<file path="config.mk">
export PLATFORM = asap7
export DESIGN_NAME = fetch_unit
export DESIGN_NICKNAME = d
export VERILOG_FILES = /design/src/rtl/fetch_unit.sv
export SDC_FILE = /design/constraint.sdc
export NUM_CORES = 1
export LEC_CHECK = 0
export ABC_AREA = 1
export BUFFER_PORTS_ARGS = -buffer_cell BUFx2_ASAP7_75t_R
export CORE_MARGIN = 1.2
export CORE_UTILIZATION = 44
export CORNER = BC
export DETAILED_ROUTE_END_ITERATION = 8
export GPL_ROUTABILITY_DRIVEN = 0
export PLACE_DENSITY = 0.73
export SETUP_SLACK_MARGIN = 5.0
export SLEW_MARGIN = 30
export SYNTH_ARGS = -nofsm -noshare
export SYNTH_HDL_FRONTEND = slang
export SYNTH_SLANG_ARGS = --single-unit
</file>
<file path="constraint.sdc">
# times in ps, capacitances in fF
create_clock -name i_clk -period 537 [get_ports i_clk]
set_input_delay 26.85 -clock i_clk [delete_from_list [all_inputs] [get_ports i_clk]]
set_output_delay 26.85 -clock i_clk [all_outputs]
set_load 2 [all_outputs]
</file>
<file path="src/rtl/fetch_unit.sv">
// fetch_unit: program counter, instruction register and one-entry prefetch buffer for the 8-bit accumulator CPU.
//   i_clk, i_rst         clock (rising edge), synchronous active-high reset
//   i_irload             load IR from the prefetch buffer (NOP and sticky miss flag if the buffer is empty)
//   i_pcload, i_jmpmux   update PC: sequential (jmpmux=0) or jump (jmpmux=1)
//   i_jsel               01 relative jump, 10 absolute jump, other = no jump
//   i_halt               freeze PC, IR, buffer and prefetch (an outstanding read may still complete)
//   i_mem_rdata/ready    instruction word and read completion
//   o_mem_req/addr       level read request, address stable while requesting
//   o_ir158, o_ir_operand  IR opcode and operand bytes
//   o_pc                 program counter
//   o_fetch_miss         sticky: IR load attempted with an empty buffer
module fetch_unit #(
    parameter int          ADDR_W   = 6,
    parameter logic [15:0] NOP_WORD = 16'h0000
) (
    input  logic              i_clk,
    input  logic              i_rst,
    input  logic              i_irload,
    input  logic              i_pcload,
    input  logic              i_jmpmux,
    input  logic [1:0]        i_jsel,
    input  logic              i_halt,
    input  logic [15:0]       i_mem_rdata,
    input  logic              i_mem_ready,
    output logic              o_mem_req,
    output logic [ADDR_W-1:0] o_mem_addr,
    output logic [7:0]        o_ir158,
    output logic [7:0]        o_ir_operand,
    output logic [ADDR_W-1:0] o_pc,
    output logic              o_fetch_miss
);
    typedef enum logic [1:0] {PF_IDLE, PF_WAIT, PF_FULL, PF_DROP} pf_state_t;
    pf_state_t         r_state, w_state_next;
    logic [ADDR_W-1:0] r_pc, r_mem_addr, w_pc_next, w_rel, w_abs;
    logic [15:0]       r_ir, r_buf;
    logic              r_fetch_miss;
    logic              w_buf_valid, w_load, w_miss, w_jump, w_seq;
    logic [ADDR_W+7:0] w_sext, w_zext;
    assign w_buf_valid = r_state == PF_FULL;
    assign w_load      = i_irload & ~i_halt;
    assign w_miss      = w_load & ~w_buf_valid;
    // A miss swallows any PC command issued alongside it so the CU can simply retry.
    assign w_jump = ~i_halt & ~w_miss & i_pcload & i_jmpmux & (i_jsel == 2'b01 || i_jsel == 2'b10);
    assign w_seq  = ~i_halt & ~w_miss & (w_load | (i_pcload & ~i_jmpmux));
    assign w_sext = {{ADDR_W{r_ir[7]}}, r_ir[7:0]};
    assign w_zext = {{ADDR_W{1'b0}}, r_ir[7:0]};
    assign w_rel  = r_pc + w_sext[ADDR_W-1:0];
    assign w_abs  = w_zext[ADDR_W-1:0];
    always_comb begin
        w_pc_next = w_jump ? (i_jsel == 2'b01 ? w_rel : w_abs) : w_seq ? r_pc + ADDR_W'(1) : r_pc;
    end
    always_comb begin
        w_state_next = r_state;
        case (r_state)
            PF_IDLE: w_state_next = i_halt ? PF_IDLE : PF_WAIT;
            PF_WAIT: w_state_next = w_jump ? (i_mem_ready ? PF_IDLE : PF_DROP) : (i_mem_ready ? PF_FULL : PF_WAIT);
            PF_FULL: w_state_next = (w_load | w_jump) ? PF_IDLE : PF_FULL;
            PF_DROP: w_state_next = i_mem_ready ? PF_IDLE : PF_DROP;
            default: w_state_next = PF_IDLE;
        endcase
    end
    always_ff @(posedge i_clk) begin
        if (i_rst) begin
            r_state      <= PF_IDLE;
            r_pc         <= '0;
            r_ir         <= NOP_WORD;
            r_buf        <= '0;
            r_mem_addr   <= '0;
            r_fetch_miss <= 1'b0;
        end else begin
            r_state      <= w_state_next;
            r_pc         <= w_pc_next;
            r_fetch_miss <= r_fetch_miss | w_miss;
            if (w_load)
                r_ir <= w_buf_valid ? r_buf : NOP_WORD;
            if (r_state == PF_WAIT && w_state_next == PF_FULL)
                r_buf <= i_mem_rdata;
            // Issue from the PC being written this edge so a same-cycle PC update is never fetched stale.
            if (r_state == PF_IDLE && !i_halt)
                r_mem_addr <= w_pc_next;
        end
    end
    assign o_mem_req    = r_state == PF_WAIT || r_state == PF_DROP;
    assign o_mem_addr   = r_mem_addr;
    assign o_ir158      = r_ir[15:8];
    assign o_ir_operand = r_ir[7:0];
    assign o_pc         = r_pc;
    assign o_fetch_miss = r_fetch_miss;
endmodule

</file>
==> summary.txt <==
Timing
  – Worst Setup Slack, final: 246 ps
  – RSZ-0062 raised after global routing: false
  – Tightest Pin Transition: 137 ps
  – Clock skew: 4.75 ps
  – Fin crit period: 291 ps
  – Final period util: 0.541
  – Setup Viol. Count Final: 0
  – Sum Neg Setup Slack: 0 ps
  – Fmax achieved: 3440 MHz
  – Final hold violations: 0
  – Final Max Tran Viols: 0
  – Slew HR: 0.572

Pwr
  – Sw Share: 0.281
  – P_leak: 25.0 nW
  – PwrDens: 6340 mW/mm^2
  – Clock share of power: 0.336
  – Int Pwr: 0.197 mW
  – Sequential power share: 0.516
  – Switch Pwr: 0.0772 mW
  – Maximum VDD drop: 2.86 mV
  – Combinational share of power: 0.148

Floorplan
  – I/O pins: 55
  – # rows: 33
  – Die Y: 11.5 um
  – Initial Utilization: 0.451
  – Total core area: 80.4 um^2
  – Die area: 132 um^2
  – Die X-Extent: 11.5 um

Synthesis
  – Mapped Cells: 295
  – Mean Syn Cell Area: 0.123 um^2
  – Largest family of logic cells by synthesized area: compound AO/OA/AOI/OAI gates
  – XOR/XNOR Fraction of Synth Area: 0.0310
  – Post-synthesis adder-cell area fraction: 0.0149
  – Top_reg_cell synth: DFFHQNx1
  – Ys Warns: 1
  – Synthesized net count: 322
  – Simple-Gate Fraction of Synth Area: 0.159
  – Mapped Area: 36.2 um^2
  – Async SR Flop Fraction: 0
  – FF+latch count, synth: 47
  – Post-synth cell types: 30
  – Compound-Gate Fraction of Synth Area: 0.285
  – Register area share after synthesis: 0.378

Clock network
  – CTS H-tree lvls: 2
  – CTS resizes: 0
  – TritonCTS clock tree: done
  – CTS sink cnt: 47
  – Cts bufs inserted: 5
  – Max clock buf depth: 2
  – Worst-Skew Late Latency: 44 ps
  – Setup bufs post-CTS: 0
  – Clk slew on worst S/H paths: 38 ps
  – Clk root buf: BUFx2

Routing
  – M3 Wirelength: 295 um
  – # DRC: 0
  – Avg WL per Cell: 1.49 um
  – M4 WL: 58 um
  – DRT M2 WL: 257 um
  – Post-route ant nets: 0
  – Vias per inst: 5.80
  – TritonRoute pass-1 iters: 3
  – Drt initial violations: 35
  – Total number of vias: 2478
  – Final WL: 636 um

Placement
  – # port buffers: 54
  – Dpl hpwl: 492 um
  – DP Worst Slack: 263 ps

Worst setup path
  – Critical path startpoint category: register
  – Crit path required time: 567 ps
  – CP Class: register to register
  – Crit-path cells: INVx2 > NAND2x1 > AOI21x1 > NAND2x1 > AND4x2 > OAI21x1 > AOI21x1
  – Critical Path AT: 321 ps
  – Crit-path max cell delay: 86 ps
  – R2r setup slk: 246 ps
  – WP buf/inv: 1
  – Top Family by Delay on Critical Path: simple AND/OR/NAND/NOR gates
  – CP max-delay cell: AND4x2
  – CP max FO: 32
  – Setup crit end kind: register

Final layout
  – Most frequent cells in the layout: BUFx2 (75), INVx1 (70), DFFHQNx1 (47)
  – Nets: 387
  – ANT cells: 0
  – Area of the multi-input gates: 17.8 um^2
  – Commonest non-fill, non-tap cell in the layout: BUFx2
  – Area growth from synthesis to layout: 19.5%
  – Fraction of layout cells with a size suffix above 1: 0.332
  – Fill count: 455
  – Sequential cell area: 13.7 um^2

Min path
  – Hold Path Class: primary input to register

Global routing
  – Total GRT Usage: 0.0610
  – Wire length of the first global-routing pass: 1090 um
  – Vias in the first global route: 2438
  – Remaining Overflow, GRT: 0
  – Largest net degree at the start of global routing: 36

Outcome
  – Status: finished clean

Run
  – Max_cap viols: 0
[synthesized netlist by cell type (3+ instances only)]
master / n / area, um^2
NAND3x1: 3 / 0.481
AND2x2: 18 / 1.57
OA21x2: 6 / 0.612
INVx1: 70 / 3.06
XOR2x2: 5 / 0.802
INVx2: 4 / 0.233
NAND2x1: 10 / 0.875
OAI21x1: 20 / 2.33
AO22x1: 16 / 2.10
AOI21x1: 29 / 3.38
BUFx2: 6 / 0.437
AND3x1: 7 / 0.612
NOR2x1: 20 / 1.75
DFFHQNx1: 47 / 13.7
AO21x1: 13 / 1.14
[stage by stage]
step / hold slack (ps) / util / cell area, um^2 / total power [mW] / cells
4_1_cts: 2.53 / 0.539 / 43.3 / 0.277 / 427
2_1_floorplan: 28.4 / - / 36.2 / 0.178 / 295
6_report: 3.72 / 0.539 / 43.3 / 0.275 / 427
5_1_grt: 2.05 / 0.539 / 43.3 / 0.282 / 427
3_3_place_gp: 41.3 / 0.507 / 40.7 / 0.185 / 403
3_5_place_dp: 41.3 / 0.507 / 40.7 / 0.185 / 403
[sequential cells by signal, indices dropped and copies added (netlist names)]
signal	cells
r_buf	16
r_ir	16
o_mem_addr	6
o_pc	6
r_state	2
o_fetch_miss	1
[repair_timing]
action | CTS | global route
hold endpoints to repair | 16 | 0
hold buffers | 16 | 0
endpoints found under the setup margin | 0 | 0
[routing by layer]
metal,global-route usage,vias up,part of all wire
M1,-,1046,-
M5,0.0176,0,0.039
M7,0,-,0
M4,0.0263,32,0.091
M2,0.135,1280,0.40
M3,0.119,120,0.46
M6,0,0,0
[cell type report]
cell class              count  share of cell area
clock buffers               6              0.0185
clock inverters             2              0.0148
inverters                  75              0.0781
multi-input cells         161               0.410
flip-flops and latches     47               0.316
well taps                  66              0.0444
repair buffers             70               0.118
[worst reg2reg max path, delay by kind of cell (launching register included)]
kind	cells	stage delay (ps)
buffers and inverters	1	14
DFF	1	50
AOI/OAI and AO/OA	3	63
and+or+nand+nor	3	151
[worst paths after layout]
path,from,end,cells past startpoint
worst max-delay path,r_state[1],r_buf[4],7
worst min-delay path,i_mem_rdata[6],r_buf[6],4
worst max register to register,r_state[1],r_buf[4],7
worst min register to register,o_mem_addr[2],o_mem_addr[2],2
[cells by family (layout without fill, tap and decap cells)]
group                    Yosys count  in the layout
flip-flops                        47             47
adder cells (fa/ha/maj)            3              3
AND/OR/NAND/NOR                   62             62
XOR/XNOR                           7              7
buffers and inverters             87            153
AO/OA/AOI/OAI                     89             89
[power by group through the flow]
| stage | combinational (mW) | sequential, mW | clock [mW] |
|---|---|---|---|
| finish | 0.0408 | 0.142 | 0.0922 |
| global route | 0.0431 | 0.142 | 0.0972 |
| CTS | 0.0410 | 0.142 | 0.0939 |
| detailed placement | 0.0384 | 0.147 | 0 |
| global placement | 0.0385 | 0.147 | 0 |
| floorplan | 0.0314 | 0.146 | 0 |
Note: power is estimated with default switching activity, not from simulation.
